`src/rtl/sys_reg_rmw_ctrl_pkg.sv`:
```
// ----------------------------------------------------------------------------
// sys_reg_rmw_ctrl_pkg
// Shared definitions for the system-register read-modify-write controller:
// command codes, FSM state encoding, requester IDs and SR1 field positions.
// ----------------------------------------------------------------------------
package sys_reg_rmw_ctrl_pkg;

    localparam int CMD_W  = 5;
    localparam int DATA_W = 32;

    // System-register commands
    localparam logic [CMD_W-1:0] CMD_BUFFER0  = 5'd0;
    localparam logic [CMD_W-1:0] CMD_BUFFER1  = 5'd1;
    localparam logic [CMD_W-1:0] CMD_MMUMOD_R = 5'd2;
    localparam logic [CMD_W-1:0] CMD_IM_R     = 5'd3;
    localparam logic [CMD_W-1:0] CMD_CMOD_R   = 5'd4;
    localparam logic [CMD_W-1:0] CMD_MMUMOD_W = 5'd5;
    localparam logic [CMD_W-1:0] CMD_IM_W     = 5'd6;
    localparam logic [CMD_W-1:0] CMD_CMOD_W   = 5'd7;

    // SR1 field bit positions
    localparam int SR1_MMUMOD_LSB = 0;
    localparam int SR1_MMUMOD_MSB = 1;
    localparam int SR1_IM_BIT     = 2;
    localparam int SR1_CMOD_LSB   = 5;
    localparam int SR1_CMOD_MSB   = 6;

    // Owner of an operation
    localparam logic ID_EXC = 1'b0;
    localparam logic ID_EXE = 1'b1;

    // Number of back-to-back EXC grants (while EXE waits) before EXE wins
    localparam logic [1:0] STREAK_LIMIT = 2'd2;

    typedef enum logic [1:0] {
        ST_IDLE = 2'd0,
        ST_EXEC = 2'd1,
        ST_DONE = 2'd2
    } state_t;

endpackage

```
`src/rtl/sys_reg_field_unit.sv`:
```
// ----------------------------------------------------------------------------
// sys_reg_field_unit
// Purely combinational SR1 field read/modify function.
//   sr1      : current SR1 contents
//   operand  : write operand of the granted request
//   cmd      : granted command
//   result   : value returned to the requester
//   sr1_we   : 1 when the command updates SR1 (only the *_W commands)
//   sr1_new  : the SR1 value to store when sr1_we is set
// ----------------------------------------------------------------------------
module sys_reg_field_unit
    import sys_reg_rmw_ctrl_pkg::*;
(
    input  logic [DATA_W-1:0] sr1,
    input  logic [DATA_W-1:0] operand,
    input  logic [CMD_W-1:0]  cmd,
    output logic [DATA_W-1:0] result,
    output logic              sr1_we,
    output logic [DATA_W-1:0] sr1_new
);

    always_comb begin
        result  = sr1;
        sr1_we  = 1'b0;
        sr1_new = sr1;
        case (cmd)
            CMD_BUFFER0:  result = sr1;
            CMD_BUFFER1:  result = operand;
            CMD_MMUMOD_R: result = {30'h0, sr1[SR1_MMUMOD_MSB:SR1_MMUMOD_LSB]};
            CMD_IM_R:     result = {31'h0, sr1[SR1_IM_BIT]};
            CMD_CMOD_R:   result = {30'h0, sr1[SR1_CMOD_MSB:SR1_CMOD_LSB]};
            CMD_MMUMOD_W: begin
                sr1_new[SR1_MMUMOD_MSB:SR1_MMUMOD_LSB] = operand[1:0];
                sr1_we = 1'b1;
                result = sr1_new;
            end
            CMD_IM_W: begin
                sr1_new[SR1_IM_BIT] = operand[0];
                sr1_we = 1'b1;
                result = sr1_new;
            end
            CMD_CMOD_W: begin
                sr1_new[SR1_CMOD_MSB:SR1_CMOD_LSB] = operand[1:0];
                sr1_we = 1'b1;
                result = sr1_new;
            end
            default: result = sr1;  // unknown codes read back SR1, no write
        endcase
    end

endmodule

```
`src/rtl/sys_reg_rmw_ctrl.sv`:
```
// ----------------------------------------------------------------------------
// sys_reg_rmw_ctrl
// Arbitrates between the exception unit (EXC) and the execute stage (EXE)
// for read-modify-write access to system register SR1.
//   iCLOCK / iRESET_SYNC      : clock, synchronous active-high reset
//   iEXC_REQ/CMD/DATA, oEXC_ACK : exception-unit request port
//   iEXE_REQ/CMD/DATA, oEXE_ACK : execute-stage request port
//   oRESULT_VALID/ID/DATA     : one-cycle completion pulse, owner, result
//   oSR1                      : current SR1 contents
//   oBUSY                     : controller not idle
// Timing: ACK in IDLE (T), compute in EXEC (T+1), result valid in DONE (T+2).
// ----------------------------------------------------------------------------
module sys_reg_rmw_ctrl
    import sys_reg_rmw_ctrl_pkg::*;
#(
    parameter logic [31:0] P_SR1_INIT = 32'h0000_0000
)(
    input  logic        iCLOCK,
    input  logic        iRESET_SYNC,
    input  logic        iEXC_REQ,
    input  logic [4:0]  iEXC_CMD,
    input  logic [31:0] iEXC_DATA,
    output logic        oEXC_ACK,
    input  logic        iEXE_REQ,
    input  logic [4:0]  iEXE_CMD,
    input  logic [31:0] iEXE_DATA,
    output logic        oEXE_ACK,
    output logic        oRESULT_VALID,
    output logic        oRESULT_ID,
    output logic [31:0] oRESULT_DATA,
    output logic [31:0] oSR1,
    output logic        oBUSY
);

    state_t       state_reg, state_next;
    logic [4:0]   cmd_reg;
    logic [31:0]  data_reg;
    logic         id_reg;
    logic [31:0]  sr1_reg;
    logic [31:0]  result_data_reg;
    logic         result_id_reg;
    logic [1:0]   streak_reg;

    logic         exe_wins;
    logic         grant_exc;
    logic         grant_exe;
    logic [31:0]  fu_result;
    logic         fu_sr1_we;
    logic [31:0]  fu_sr1_new;

    // EXE wins when EXC is silent, or when EXC has already won STREAK_LIMIT
    // grants in a row while EXE was waiting.
    assign exe_wins = iEXE_REQ && (!iEXC_REQ || (streak_reg == STREAK_LIMIT));

    always_comb begin
        state_next = state_reg;
        grant_exc  = 1'b0;
        grant_exe  = 1'b0;
        case (state_reg)
            ST_IDLE: begin
                if (iEXC_REQ || iEXE_REQ) begin
                    state_next = ST_EXEC;
                    if (exe_wins) begin
                        grant_exe = 1'b1;
                    end else begin
                        grant_exc = 1'b1;
                    end
                end
            end
            ST_EXEC: state_next = ST_DONE;
            ST_DONE: state_next = ST_IDLE;
            default: state_next = ST_IDLE;
        endcase
    end

    sys_reg_field_unit u_field_unit (
        .sr1     (sr1_reg),
        .operand (data_reg),
        .cmd     (cmd_reg),
        .result  (fu_result),
        .sr1_we  (fu_sr1_we),
        .sr1_new (fu_sr1_new)
    );

    always_ff @(posedge iCLOCK) begin
        if (iRESET_SYNC) begin
            state_reg       <= ST_IDLE;
            cmd_reg         <= '0;
            data_reg        <= '0;
            id_reg          <= 1'b0;
            sr1_reg         <= P_SR1_INIT;
            result_data_reg <= '0;
            result_id_reg   <= 1'b0;
            streak_reg      <= '0;
        end else begin
            state_reg <= state_next;

            if (state_reg == ST_IDLE) begin
                if (grant_exc) begin
                    cmd_reg  <= iEXC_CMD;
                    data_reg <= iEXC_DATA;
                    id_reg   <= ID_EXC;
                end else if (grant_exe) begin
                    cmd_reg  <= iEXE_CMD;
                    data_reg <= iEXE_DATA;
                    id_reg   <= ID_EXE;
                end

                // Streak only counts EXC wins that made EXE wait.
                if (!iEXE_REQ || grant_exe) begin
                    streak_reg <= '0;
                end else if (grant_exc) begin
                    streak_reg <= streak_reg + 2'd1;
                end
            end

            if (state_reg == ST_EXEC) begin
                if (fu_sr1_we) begin
                    sr1_reg <= fu_sr1_new;
                end
                result_data_reg <= fu_result;
                result_id_reg   <= id_reg;
            end
        end
    end

    // Handshake/status outputs are forced low during reset.
    assign oEXC_ACK      = grant_exc && !iRESET_SYNC;
    assign oEXE_ACK      = grant_exe && !iRESET_SYNC;
    assign oRESULT_VALID = (state_reg == ST_DONE) && !iRESET_SYNC;
    assign oBUSY         = (state_reg != ST_IDLE) && !iRESET_SYNC;
    assign oRESULT_ID    = result_id_reg;
    assign oRESULT_DATA  = result_data_reg;
    assign oSR1          = sr1_reg;

endmodule

```
`config.mk`:
```
export PLATFORM = asap7
export DESIGN_NAME = sys_reg_rmw_ctrl
export DESIGN_NICKNAME = d
export VERILOG_FILES = /design/src/rtl/sys_reg_rmw_ctrl_pkg.sv /design/src/rtl/sys_reg_field_unit.sv /design/src/rtl/sys_reg_rmw_ctrl.sv
export SDC_FILE = /design/constraint.sdc
export NUM_CORES = 1
export LEC_CHECK = 0
export BUFFER_PORTS_ARGS = -buffer_cell BUFx2_ASAP7_75t_R
export CORE_ASPECT_RATIO = 1.5
export CORE_MARGIN = 1.2
export CORE_UTILIZATION = 48
export CORNER = BC
export CTS_CLUSTER_DIAMETER = 20
export DETAILED_ROUTE_END_ITERATION = 6
export GPL_ROUTABILITY_DRIVEN = 1
export PLACE_DENSITY = 0.79
export SLEW_MARGIN = 20
export SYNTH_ARGS = -nofsm -noshare
export SYNTH_HDL_FRONTEND = slang
export SYNTH_SLANG_ARGS = --single-unit
```
`constraint.sdc`:
```
# times in ps, capacitances in fF
create_clock -name iCLOCK -period 190 [get_ports iCLOCK]
set_clock_uncertainty 5 [all_clocks]
set_input_delay 38 -clock iCLOCK [delete_from_list [all_inputs] [get_ports iCLOCK]]
set_output_delay 38 -clock iCLOCK [all_outputs]
set_load 2 [all_outputs]
```
# After elaboration in Yosys (flattened, before gate mapping)
# Index checks and enable logic that the tools add are counted.
dict set report totals {
  in_bits 78
  out_inout_bits 69
  word_cells 61
  reg_bits 80
}
dict set report classes {
  n_mux 18
  eq_ne 11
  n_addsub 1
  n_reduce_logical 21
}
# op n
set op_table {}
lappend op_table {{one-hot mux 32 bit (7 select lines)} 1}
lappend op_table {{two-way mux 32 bit} 2}
lappend op_table {{== test 5 x 3 -> 1 bit, second input constant} 4}
lappend op_table {{== test 5 x 2 -> 1 bit, second input constant} 2}
lappend op_table {{two-way mux 5 bit} 2}
lappend op_table {{two-way mux 1 bit} 9}
lappend op_table {{AND reduction 3 bit} 3}
lappend op_table {{two-way mux 2 bit} 3}
lappend op_table {{nonzero test 2 bit} 3}
lappend op_table {{== test 5 x 1 -> 1 bit, second input constant} 1}
lappend op_table {{logical AND 1 bit} 5}
lappend op_table {{== test 2 bit, second input constant} 2}
lappend op_table {{one-hot mux 2 bit (2 select lines)} 1}
lappend op_table {{AND reduction 2 bit} 2}
lappend op_table {{zero test 1 bit} 3}
lappend op_table {{logical OR 1 bit} 3}
lappend op_table {{OR reduction 3 bit} 1}
lappend op_table {{adder 2 x 1 -> 2 bit, second input constant} 1}
lappend op_table {{== test 2 x 1 -> 1 bit, second input constant} 1}
lappend op_table {{zero test 2 bit} 1}
lappend op_table {{!= test 2 bit, second input constant} 1}

# Longest topological paths before layout
# Gate-level depths: netlist of the first run.
dict set report depth {
  word_depth 9
  mapped_depth 7
  mapped_depth_nobuf 5
}

# Cells and area by module
# A second synthesis of the first run with hierarchy kept.
dict set report hier_totals {
  hier_cells 671
  area_unflattened_um2 82.158
}
# mod seq_area_each_um2 n_inst cells_each area_each_um2
set modules_own_cells {}
lappend modules_own_cells {sys_reg_rmw_ctrl 31.201 1 567 71.209}
lappend modules_own_cells {sys_reg_field_unit 0.000 1 104 10.950}

# Least setup slack after synthesis of the first run
# Ideal clock, no wire load.
dict set report synth_timing {
  kind {reg-to-output}
  start {register streak_reg[0]}
  end {output port oEXE_ACK}
  path_buffers 2
  t_arrival_ps 152.7
  path_stages_with_launch 7
  path_slack_ps -5.7
  t_required_ps 147.0
  path_cell_list {DFFHQNx1 -> INVx1 -> OAI21x1 -> BUFx2 -> BUFx2 -> AND2x2 -> AND3x1}
}
dict set report synth_between {
  elab_chain_cells 7
}
# item line_no
set synth_lines {}
lappend synth_lines {{start: declaration} sys_reg_rmw_ctrl.sv:42} ;# logic [1:0] streak_reg;
lappend synth_lines {{start signal: assignment} sys_reg_rmw_ctrl.sv:113} ;# streak_reg <= streak_reg + 2'd1;
lappend synth_lines {{== test 2 bit} sys_reg_rmw_ctrl.sv:53} ;# assign exe_wins = iEXE_REQ && (!iEXC_REQ || (streak_reg == STREAK_LIMIT));
lappend synth_lines {{logical OR 1 bit} sys_reg_rmw_ctrl.sv:53}
lappend synth_lines {{logical AND 1 bit} sys_reg_rmw_ctrl.sv:53}
lappend synth_lines {{two-way mux 1 bit} sys_reg_rmw_ctrl.sv:63} ;# if (exe_wins) begin
lappend synth_lines {{two-way mux 1 bit} sys_reg_rmw_ctrl.sv:61} ;# if (iEXC_REQ || iEXE_REQ) begin
lappend synth_lines {{two-way mux 1 bit} sys_reg_rmw_ctrl.sv:59} ;# case (state_reg)
lappend synth_lines {{logical AND 1 bit} sys_reg_rmw_ctrl.sv:129} ;# assign oEXE_ACK = grant_exe && !iRESET_SYNC;
lappend synth_lines {{end: declaration} sys_reg_rmw_ctrl.sv:27} ;# output logic oEXE_ACK,
# No other way between the ends.

# Worst setup path after layout of the first run
# Same ends and word-level chain as after synthesis.

==> results of run 1 <==
==> report_power, final <==
group	internal [mW]	switching [mW]	leakage (nW)	total, mW
logic	0.167	0.177	30.5	0.343
clock network	0.230	0.214	1.49	0.444
registers	0.694	0.0360	13.0	0.730
total	1.09	0.427	45.0	1.52
==> layout make-up <==
| class | count | area share |
|---|---|---|
| well taps | 100 | 0.04015 |
| flip-flops and latches | 80 | 0.3214 |
| tie cells | 27 | 0.01626 |
| clock buffers | 14 | 0.02449 |
| multi-input cells | 302 | 0.4053 |
| clock inverters | 1 | 0.001004 |
| inverters | 50 | 0.03072 |
| repair buffers | 150 | 0.1606 |
==> layer usage <==
layer / global-route usage / up-vias / share of wire
M1: - / 1883 / -
M2: 0.1742 / 2356 / 0.35
M3: 0.1806 / 297 / 0.49
M4: 0.03035 / 79 / 0.099
M5: 0.04099 / 0 / 0.058
M6: 0 / 0 / 0
M7: 0 / - / 0
==> synth_stat cells <==
library cell,instances
DFFHQNx1,80
BUFx2,66
NAND2x1,52
OA211x2,50
INVx1,49
AND3x1,42
AO21x1,38
OR3x1,34
NOR2x1,32
OA21x2,31
AOI211x1,3
OR4x1,3
AND2x2,2
AND5x1,2
AOI221x1,2
BUFx6f,2
OAI21x1,2
OR2x2,2
AND2x4,1
AOI21x1,1
BUFx4f,1
INVx3,1
NAND3x1,1
OA222x2,1
OA22x2,1
OA33x2,1
OR5x1,1
TIELOx1,1
==> through the flow <==
step                      std cells  hold WS, ps  setup TNS (ps)  total power [mW]
after floorplan                 528        34.04               0             1.025
after global placement          699        35.88               0             1.076
after detailed placement        699        35.44               0             1.081
after CTS                       722        10.46          -45.30             1.517
after global routing            724        10.97          -60.56             1.555
final                           724        12.46          -40.34             1.518
==> how the worst max path moves through the flow <==
stage | startpoint | slack [ps] | depth (start not counted) | end
after detailed placement | cmd_reg[3] | 7 | 5 | oSR1[6]
after CTS | streak_reg[0] | -25 | 5 | oEXE_ACK
after global placement | cmd_reg[4] | 11 | 5 | oSR1[6]
after global routing | streak_reg[0] | -32 | 5 | oEXE_ACK
final | streak_reg[0] | -24 | 5 | oEXE_ACK
after floorplan | streak_reg[0] | 3 | 6 | oEXE_ACK
==> cells by family after synthesis <==
| logic type | after synthesis | synth area share |
|---|---|---|
| AND/OR/NAND/NOR | 172 | 0.2544 |
| AO/OA/AOI/OAI | 130 | 0.2338 |
| flip-flops | 80 | 0.3876 |
| other | 1 | 0.0007267 |
| buffers and inverters | 119 | 0.1235 |
==> what timing repair did <==
| action | in CTS | in global routing |
|---|---|---|
| hold endpoints to repair | 1 | 0 |
| endpoints found under the setup margin | 3 | 5 |
| setup buffers | 7 | 3 |
| cloned | 0 | 0 |
| resized for setup | 7 | 2 |
| hold buffers | 1 | 0 |
| pin swaps | 4 | 2 |
==> critical path, delay by kind of cell (launching register included) <==
kind	cells	cell delay, ps
flops	1	42
buf+inv	2	26
compound gates	1	17
simple gates	2	38
==> metrics.md, run 1 <==
| Metric | Value |
|---|---|
| Reg2reg path depth | `5` |
| CTS tree | `built` |
| Design area | `72.62 µm²` |
| Crit path largest cell delay | `42 ps` |
| Total CTS buffers | `9` |
| Cell-by-cell trace of the critical path | `INVx1, OAI21x1, AND2x2, AND3x1, BUFx3` |
| Post-synthesis register bit count | `80` |
| DRT Pass-1 Iters | `4` |
| WS Path Type | `register to output port` |
| Slew @ Worst Pin | `93.62 ps` |
| Worst hold path depth | `3` |
| H-Tree Depth | `3` |
| First-pass GRT wire length | `2134 µm` |
| Worst skew pair latency | `47 ps` |
| Slew Viols, Final | `0` |
| Multi-input logic area | `29.44 µm²` |
| Clk slew on worst S/H paths | `18 ps` |
| Cell accounting for the most synthesized area | `DFFHQNx1` |
| Row count | `50` |
| Ant. Diodes | `0` |
| HP Start | `iEXC_REQ` |
| Critical path's slowest cell | `DFFHQNx1` |
| Starting Density | `0.4914` |
| Number of top-level pins | `147` |
| Hold Crit Endpoint | `state_reg[0]` |
| WP data required | `147 ps` |
| Layout area overhead | `20.66%` |
| Min-Delay Path Class | `input pin to register` |
| CTS sink cnt | `80` |
| Vias in the first global route | `4635` |
| Port Buf Inserts | `119` |
| Area of the core | `122.5 µm²` |
| Final #Nets | `698` |
| Initial DRC count | `144` |
| Die width | `11.54 µm` |
| Cell Area, Placed | `69.71 µm²` |
| Worst EP arrival | `171 ps` |
| Bufs on Longest Clock Path | `2` |
| DRT antenna net count | `0` |
| Seq/Total Area, Yosys | `0.3876` |
| Critical path startpoint category | `register` |
| Vias | `4615` |
| WL M2 | `471 µm` |
| Share of cells above drive strength 1 | `0.4135` |
| Outcome | `complete, but fails checks` |
| Element type at the critical path end | `output port` |
| Root buffer cell | `BUFx4` |
| Final core utilization | `0.5930` |
| Routability cong. | `0.5306` |
| WL per Instance | `1.855 µm` |
| Power per cell area | `20900 mW/mm²` |
| Slew HR | `0.7074` |
| Yosys cell types | `28` |
| Max Cap Viol | `0` |
| Ys Warns | `1` |
| Vias per inst | `6.374` |
| Post-Syn Area | `60.19 µm²` |
| R2r startpoint | `cmd_reg[3]` |
| Synth top area cells | `DFFHQNx1 39%, OA211x2 9.7%, BUFx2 8.0%` |
| Die ar. | `186.0 µm²` |
| Grt ovf | `0` |
| Violated checks | `negative setup slack` |
| Most frequent cells in the layout | `117 x BUFx2, 79 x DFFHQNx1, 52 x NAND2x1` |
| Achievable Freq | `4.666 GHz` |
| Register area | `23.34 µm²` |
| M3 wire length | `659 µm` |
| Leak | `45.04 nW` |
| Reg-to-reg endpoint | `oRESULT_DATA[1]` |
| Final setup violation count | `2` |
| Top cell type's share of synthesized area | `0.3876` |
| Placement Setup Slack | `6.618 ps` |
| Peak VDD IR | `0.005303 V` |
| R2R setup slack | `4 ps` |
| Maximum fanout along the worst path | `4` |
| WL M4 | `133 µm` |
| Setup ws final | `-24.33 ps` |
| Most common cell after layout, fill and taps aside | `BUFx2` |
| GRT Util Overall | `0.08756` |
| Largest net degree at the start of global routing | `51` |
| DRC Markers | `0` |
| Syn_area_per_cell | `0.1199 µm²` |
| Post-DP HPWL | `1021 µm` |
| Die height | `16.11 µm` |
| RSZ-0062 raised after global routing | `yes` |
| Final period utilization | `1.128` |
| Period minus WS final | `214.3 ps` |
| Synth Instances | `502` |
| Fillers | `699` |
| Final WL | `1343 µm` |
| Hold Fails Final Rpt | `0` |
No activity file was read; power rests on OpenSTA's default activity.
==> inputs of run 2 (changes only) <==
--- a/config.mk
+++ b/config.mk
@@ -7,8 +7,7 @@
 export LEC_CHECK = 0
 export BUFFER_PORTS_ARGS = -buffer_cell BUFx2_ASAP7_75t_R
 export CORE_ASPECT_RATIO = 1.5
-export CORE_MARGIN = 1.2
-export CORE_UTILIZATION = 48
+export CORE_UTILIZATION = 50
 export CORNER = BC
 export CTS_CLUSTER_DIAMETER = 20
 export DETAILED_ROUTE_END_ITERATION = 6
@@ -17,4 +16,6 @@
 export SLEW_MARGIN = 20
 export SYNTH_ARGS = -nofsm -noshare
 export SYNTH_HDL_FRONTEND = slang
+export SYNTH_HIERARCHICAL = 1
+export SYNTH_MINIMUM_KEEP_SIZE = 0
 export SYNTH_SLANG_ARGS = --single-unit
==> run 2 against run 1 <==
  * The flow still finishes with violations (negative setup slack)
  * Clock power up 12%
  * Global-route usage is 0.98 points higher
  * Synthesized cell count rose by 34%
  * Final area grew 36%
  * Register-to-register slack worse by 8 ps
  * Sequential power is 34% higher
  * Die area increased by 19%
  * Critical path depth up 1
  * Core utilization up 2.5 points
  * Sequential cell count grew 27
==> metrics.md, run 2 <==
| Metric | Value |
|---|---|
| Outcome | `complete, but fails checks` |
| Violated checks | `negative setup slack` |
| Seq/Total Area, Yosys | `0.3798 (-0.007828)` |
| RSZ-0062 raised after global routing | `yes` |
| Period minus WS final | `216.6 ps (+2.227 ps)` |
| Root buffer cell | `BUFx4` |
| Area of the core | `160.4 µm² (+31%)` |
| Layout area overhead | `20.59% (about the same)` |
| Initial DRC count | `138 (-4.2%)` |
| Synth async-reset ratio | `0 (unchanged)` |
| Worst skew pair latency | `51 ps (+4 ps)` |
| Total CTS buffers | `9 (unchanged)` |
| Critical path's slowest cell | `DFFHQNx1` |
| Main combinational cell family by area after synthesis | `compound AO/OA/AOI/OAI gates` |
| Routability cong. | `0.5416 (+2.1%)` |
| DP Cell Count | `886 (+27%)` |
| H-Tree Depth | `3 (unchanged)` |
| Bufs on Longest Clock Path | `2 (unchanged)` |
| Multi-input logic area | `39.32 µm² (+34%)` |
| Design area | `99.07 µm² (+36%)` |
| Vias per inst | `6.817 (+6.9%)` |
| Maximum fanout along the worst path | `2 (-2)` |
| Most frequent cell after synthesis | `INVx1` |
| Critical path startpoint category | `register` |
| Setup ws final | `-26.56 ps (-2.227 ps)` |
| Cell accounting for the most synthesized area | `DFFHQNx1` |
| Final period utilization | `1.140 (+0.01172)` |
| First-pass GRT wire length | `2860 µm (+34%)` |
| Die ar. | `220.6 µm² (+19%)` |
| Post-Syn Area | `82.16 µm² (+37%)` |
| Row count | `57 (+14%)` |
| CTS tree | `built` |
| Post-synthesis register bit count | `107 (+34%)` |
| Ys Warns | `33 (+32)` |
| GRT Util Overall | `0.09735 (+0.009788)` |
| Simple-gate share of the synthesized area | `0.1636 (-0.09074)` |
| Port Buf Inserts | `146 (+23%)` |
| Final WL | `1813 µm (+35%)` |
| Grt ovf | `0 (unchanged)` |
| Number of top-level pins | `147 (unchanged)` |
| Worst EP arrival | `174 ps (+2 ps)` |
| WL per Instance | `1.954 µm (+5.3%)` |
| Slew Viols, Final | `0 (unchanged)` |
| Slew HR | `0.7707 (+0.06324)` |
| Compound-Gate Fraction of Synth Area | `0.3074 (+0.07360)` |
| WHS | `9.339 ps (-3.121 ps)` |
| Die height | `17.70 µm (+9.8%)` |
| Synth top area cells | `DFFHQNx1 38%, OA211x2 15%, INVx1 6.0%` |
| Most frequent cells in the layout | `146 x BUFx2, 107 x DFFHQNx1, 106 x INVx1` |
| WS Path Type | `register to output port` |
| DRT antenna net count | `0 (unchanged)` |
| Achievable Freq | `4.618 GHz (-1.0%)` |
| Largest net degree at the start of global routing | `45 (-12%)` |
| Vias in the first global route | `6131 (+32%)` |
| Vias | `6326 (+37%)` |
| Most common cell after layout, fill and taps aside | `BUFx2` |
| DRT Pass-1 Iters | `4 (unchanged)` |
| Final setup violation count | `53 (+51)` |
| Setup Total Neg Slack | `-168.3 ps (-127.9 ps)` |
| Share of cells above drive strength 1 | `0.5197 (+0.1062)` |
| Peak VDD IR | `0.008444 V (+59%)` |
| Fillers | `842 (+20%)` |
| Yosys cell types | `29 (+3.6%)` |
| Top cell type's share of synthesized area | `0.3798 (-0.007828)` |
| Total power | `2.090 mW (+38%)` |
| Element type at the critical path end | `output port` |
| Cell Area, Placed | `93.56 µm² (+34%)` |
| Max Cap Viol | `0 (unchanged)` |
| Register area | `31.20 µm² (+34%)` |
| Adder-cell share of the synthesized area | `0 (unchanged)` |
| Final #Nets | `888 (+27%)` |
| Leak | `65.73 nW (+46%)` |
| Clk slew on worst S/H paths | `21 ps (+4 ps)` |
| Die width | `12.47 µm (+8.0%)` |
| Fin cells | `928 (+28%)` |
| WP data required | `147 ps (about the same)` |
| Post-DP HPWL | `1311 µm (+28%)` |
| Top post-synthesis cells by count | `113 x INVx1, 107 x DFFHQNx1, 104 x OA211x2` |
| Min-Delay Path Class | `input pin to register` |
| Ant. Diodes | `0 (unchanged)` |
| Mapped Nets | `749` |
| CTS sink cnt | `107 (+34%)` |
| Synth Instances | `671 (+34%)` |
| Cell-by-cell trace of the critical path | `AND2x4, OAI21x1, BUFx6f, NOR2x2, OA21x2, BUFx3` |
| DRC Markers | `0 (unchanged)` |
| Main synth FF type | `DFFHQNx1` |
| Crit path largest cell delay | `43 ps (about the same)` |
| Starting Density | `0.5122 (+0.02080)` |
| Xor/xnor share of the synthesized area | `0.001952 (+0.001952)` |
| Hold Fails Final Rpt | `0 (unchanged)` |
| Syn_area_per_cell | `0.1224 µm² (+2.1%)` |
| Power per cell area | `21100 mW/mm² (+0.96%)` |
| Slew @ Worst Pin | `73.38 ps (-20.24 ps)` |
==> run 2: cell types whose count changed after synthesis, sizes merged, moves of 31 or more <==
cell   change
OR3       -31
OA211     +54
OR4       +36
AND3      -33
AOI21     +36
INV       +63
OR2       +35
==> run 2: area by class of cell <==
type                    instances  area share
clock buffers                  13     0.01634
clock inverters                 2    0.001913
repair buffers                215      0.1851
inverters                     113     0.05121
flip-flops and latches        107      0.3149
well taps                     114     0.03355
multi-input cells             364      0.3969
==> run 2: path summary, 6_finish.rpt <==
| check | from | endpoint | slack, ps | depth (start not counted) |
|---|---|---|---|---|
| setup / recovery | state_reg[0] | oEXC_ACK | -27 | 6 |
| hold / removal | iRESET_SYNC | state_reg[0] | 9 | 3 |
| setup reg to reg | cmd_reg[0] | oRESULT_DATA[16] | -4 | 7 |
| hold reg to reg | streak_reg[1] | streak_reg[1] | 51 | 2 |
==> run 2: repair_timing <==
action	4_1_cts	5_1_grt
pin swaps	2	9
setup buffers	9	7
gates resized for setup	11	36
hold buffers	0	0
setup endpoints to repair	42	79
gates cloned	5	6
==> run 2: critical path, delay by kind of cell (launching register included) <==
kind                   cells  cell delay, ps
flip-flops                 1              43
AND/OR/NAND/NOR            2              25
buffers and inverters      2              29
AO/OA/AOI/OAI              2              27
==> run 2: through the flow <==
stage,util,setup WS [ps]
3_5_place_dp,0.5833,-12.51
6_report,0.6177,-26.56
5_1_grt,0.6177,-34.61
2_1_floorplan,-,-11.85
4_1_cts,0.6037,-28.13
3_3_place_gp,0.5833,-8.977
==> run 2: kinds of logic after synthesis <==
| logic type | count (synthesis) |
|---|---|
| DFF | 107 |
| xor gates and xnor gates | 1 |
| and+or+nand+nor | 142 |
| AOI/OAI and AO/OA | 220 |
| buffers and inverters | 201 |
==> run 2: power by group <==
part           switching (mW)  internal, mW
combinational           0.285         0.326
clock                   0.280         0.218
sequential             0.0417         0.940
total                   0.607          1.48
==> run 2: routing by layer <==
metal / wire (µm) / global-route usage
M6: 0 / 0
M2: 667 / 0.2195
M4: 162 / 0.03271
M5: 83 / 0.03517
M7: 0 / 0
M3: 898 / 0.1904
==> inputs of run 3 (changes only) <==
--- a/config.mk
+++ b/config.mk
@@ -7,12 +7,12 @@
 export LEC_CHECK = 0
 export BUFFER_PORTS_ARGS = -buffer_cell BUFx2_ASAP7_75t_R
 export CORE_ASPECT_RATIO = 1.5
-export CORE_UTILIZATION = 50
+export CORE_UTILIZATION = 40
 export CORNER = BC
 export CTS_CLUSTER_DIAMETER = 20
 export DETAILED_ROUTE_END_ITERATION = 6
 export GPL_ROUTABILITY_DRIVEN = 1
-export PLACE_DENSITY = 0.79
+export PLACE_DENSITY = 0.66
 export SLEW_MARGIN = 20
 export SYNTH_ARGS = -nofsm -noshare
 export SYNTH_HDL_FRONTEND = slang
==> run 3 against run 2 <==
  * The flow still finishes with violations (negative setup slack)
  * Sequential cell count is the same
  * Core utilization fell by 9.8 points
  * Clock-buffer cell count shrank 3
  * Die area up 21%
  * Worst setup slack got worse by 2.8 ps
  * Non-clock buffer count rose by 31
  * Sequential share of layout area decreased by 1.7 points
  * Critical path type unchanged
  * Largest cell class unchanged
  * Highest routed layer unchanged
==> metrics.md, run 3 (synthesis results as in run 2) <==
| Metric | Value |
|---|---|
| Clock power share | `0.241 (+0.003)` |
| Peak VDD IR | `0.006949 V (-18%)` |
| Clk slew on worst S/H paths | `24 ps (+3 ps)` |
| Die width | `13.70 µm (+9.9%)` |
| Layout area overhead | `27.38%` |
| Power per cell area | `20720 mW/mm² (-1.8%)` |
| Hold Fails Final Rpt | `0 (unchanged)` |
| Final WL | `1951 µm (+7.6%)` |
| Number of top-level pins | `147 (unchanged)` |
| Period minus WS final | `219.3 ps (+2.776 ps)` |
| Slew Viols, Final | `0 (unchanged)` |
| Slew HR | `0.7921 (+0.02144)` |
| Logic pwr share | `0.306 (+0.014)` |
| Total CTS buffers | `9 (unchanged)` |
| Worst Setup SP | `state_reg[0]` |
| Worst EP arrival | `176 ps (+3 ps)` |
| Root buffer cell | `BUFx4` |
| Hold Crit Endpoint | `streak_reg[0]` |
| Die ar. | `267.9 µm² (+21%)` |
| Post-CTS Hold Fix Bufs | `0 (unchanged)` |
| Achievable Freq | `4.559 GHz (-1.3%)` |
| WP data required | `147 ps (about the same)` |
| Critical path startpoint category | `register` |
| Vias per inst | `6.700 (-1.7%)` |
| Worst skew pair latency | `51 ps (about the same)` |
| WL per Instance | `2.005 µm (+2.6%)` |
| HP Start | `iEXE_REQ` |
| Switching power | `0.6557 mW (+8.1%)` |
| Worst hold path depth | `3 (unchanged)` |
| Switching Share | `0.3024 (+0.01213)` |
| Reg-to-reg endpoint | `oSR1[8]` |
| Cell Area, Placed | `94.73 µm² (+1.2%)` |
| Most common cell after layout, fill and taps aside | `BUFx2` |
| Vias in the first global route | `6075 (-0.91%)` |
| WHS | `10.37 ps (+1.033 ps)` |
| Ant. Diodes | `0 (unchanged)` |
| Setup ws final | `-29.34 ps (-2.776 ps)` |
| Largest net degree at the start of global routing | `39 (-13%)` |
| Min-Delay Path Class | `input pin to register` |
| Max Cap Viol | `0 (unchanged)` |
| Most frequent cells in the layout | `144 x BUFx2, 106 x DFFHQNx1, 104 x INVx1, 104 x OA211x2, 64 x BUFx3` |
| DRC Markers | `0 (unchanged)` |
| RSZ-0062 raised after global routing | `yes` |
| Bufs on Longest Clock Path | `2 (unchanged)` |
| Row count | `64 (+12%)` |
| DRT Pass-1 Iters | `4 (unchanged)` |
| Design area | `104.7 µm² (+5.6%)` |
| Element type at the critical path end | `output port` |
| Busiest grt layer | `M3` |
| Initial DRC count | `156 (+13%)` |
| Starting Density | `0.4076 (-0.1046)` |
| Final period utilization | `1.154 (+0.01461)` |
| H-Tree Depth | `3 (unchanged)` |
| Port Buf Inserts | `146 (unchanged)` |
| Post-DP HPWL | `1410 µm (+7.6%)` |
| Violated checks | `negative setup slack` |
| Routability cong. | `0.5217 (-3.7%)` |
| Slew @ Worst Pin | `66.52 ps (-6.861 ps)` |
| Final #Nets | `919 (+3.5%)` |
| Area of the core | `201.6 µm² (+26%)` |
| Total power | `2.168 mW (+3.7%)` |
| Share of cells above drive strength 1 | `0.5574 (+0.03774)` |
| Reg2reg path depth | `9 (+2)` |
| M3 usage | `0.1772 (-0.01319)` |
| M2 Usage GRT | `0.1700 (-0.04953)` |
| CTS sink cnt | `107 (unchanged)` |
| M4 usage | `0.02189 (-0.01083)` |
| R2r startpoint | `cmd_reg[3]` |
| First-pass GRT wire length | `2913 µm (+1.9%)` |
| Vias | `6519 (+3.1%)` |
| Die height | `19.55 µm (+10%)` |
| Maximum fanout along the worst path | `2 (unchanged)` |
| Outcome | `complete, but fails checks` |
| Seq pwr share | `0.453 (-0.016)` |
| CTS tree | `built` |
| DRT antenna net count | `0 (unchanged)` |
| Internal | `1.513 mW (+2.0%)` |
| WS Path Type | `register to output port` |
| R2R setup slack | `-13 ps (-9 ps)` |
| Leak | `71.75 nW (+9.1%)` |
| Grt ovf | `0 (unchanged)` |
| Final setup violation count | `61 (+15%)` |
| GRT Util Overall | `0.08316 (-0.01419)` |
[run 3: changes by cell type in the layout (fill, tap and decap cells not counted), moves of 3 or more]
cell / before / now
NAND2x2: 3 / 13
NAND2x1: 33 / 23
INVx2: 5 / 8
BUFx6f: 21 / 25
BUFx12f: 1 / 8
BUFx3: 44 / 64
[run 3: cell type report]
type                            instances  area (µm²)
Tap cell                              128       3.732
Multi-Input combinational cell        363       39.86
Clock inverter                          5      0.9185
Timing Repair Buffer                  246       22.41
Fill cell                            1060       96.90
Timing Repair inverter                  1     0.05832
Clock buffer                           10       1.356
Sequential cell                       107       31.22
Inverter                              113       5.103
[run 3: critical path: stages, from the launching register on]
cell      delay (ps)
DFFHQNx1          44
AND2x4            18
OAI21x1           11
BUFx6f            15
NOR2x2             6
OA21x2            16
BUFx3             13
[run 3: metrics by stage]
step	instances	TNS (ps)	utilization	setup WS [ps]
after floorplan	671	-418.7	-	-11.85
after global placement	906	-259.6	0.4700	-6.777
after detailed placement	906	-394.8	0.4700	-9.379
after CTS	933	-188.8	0.4897	-31.74
after global routing	973	-977.8	0.5192	-35.74
final	973	-608.3	0.5192	-29.34
[run 3: power groups by stage]
stage,logic [mW],registers (mW),clock network (mW)
floorplan,0.446,1.01,0
CTS,0.595,0.982,0.522
finish,0.663,0.983,0.523
global placement,0.566,1.01,0
global route,0.691,0.987,0.547
detailed placement,0.569,1.02,0
[run 3: repair_timing]
| action | CTS | global route |
|---|---|---|
| setup buffers | 10 | 32 |
| gates resized for setup | 23 | 56 |
| cloned | 3 | 11 |
| endpoints found under the setup margin | 58 | 86 |
| pin swaps | 11 | 11 |
[run 3: worst max path at each step]
stage | slack [ps] | end
4_1_cts | -32 | oEXC_ACK
6_report | -29 | oEXC_ACK
2_1_floorplan | -12 | oSR1[0]
3_5_place_dp | -9 | oSR1[14]
5_1_grt | -36 | oEXC_ACK
3_3_place_gp | -7 | oSR1[13]
[run 3: routing by layer]
layer | up-vias | wire (µm)
M7 | - | 0
M6 | 0 | 0
M5 | 0 | 110
M4 | 104 | 135
M3 | 366 | 998
M2 | 3428 | 707
M1 | 2621 | -
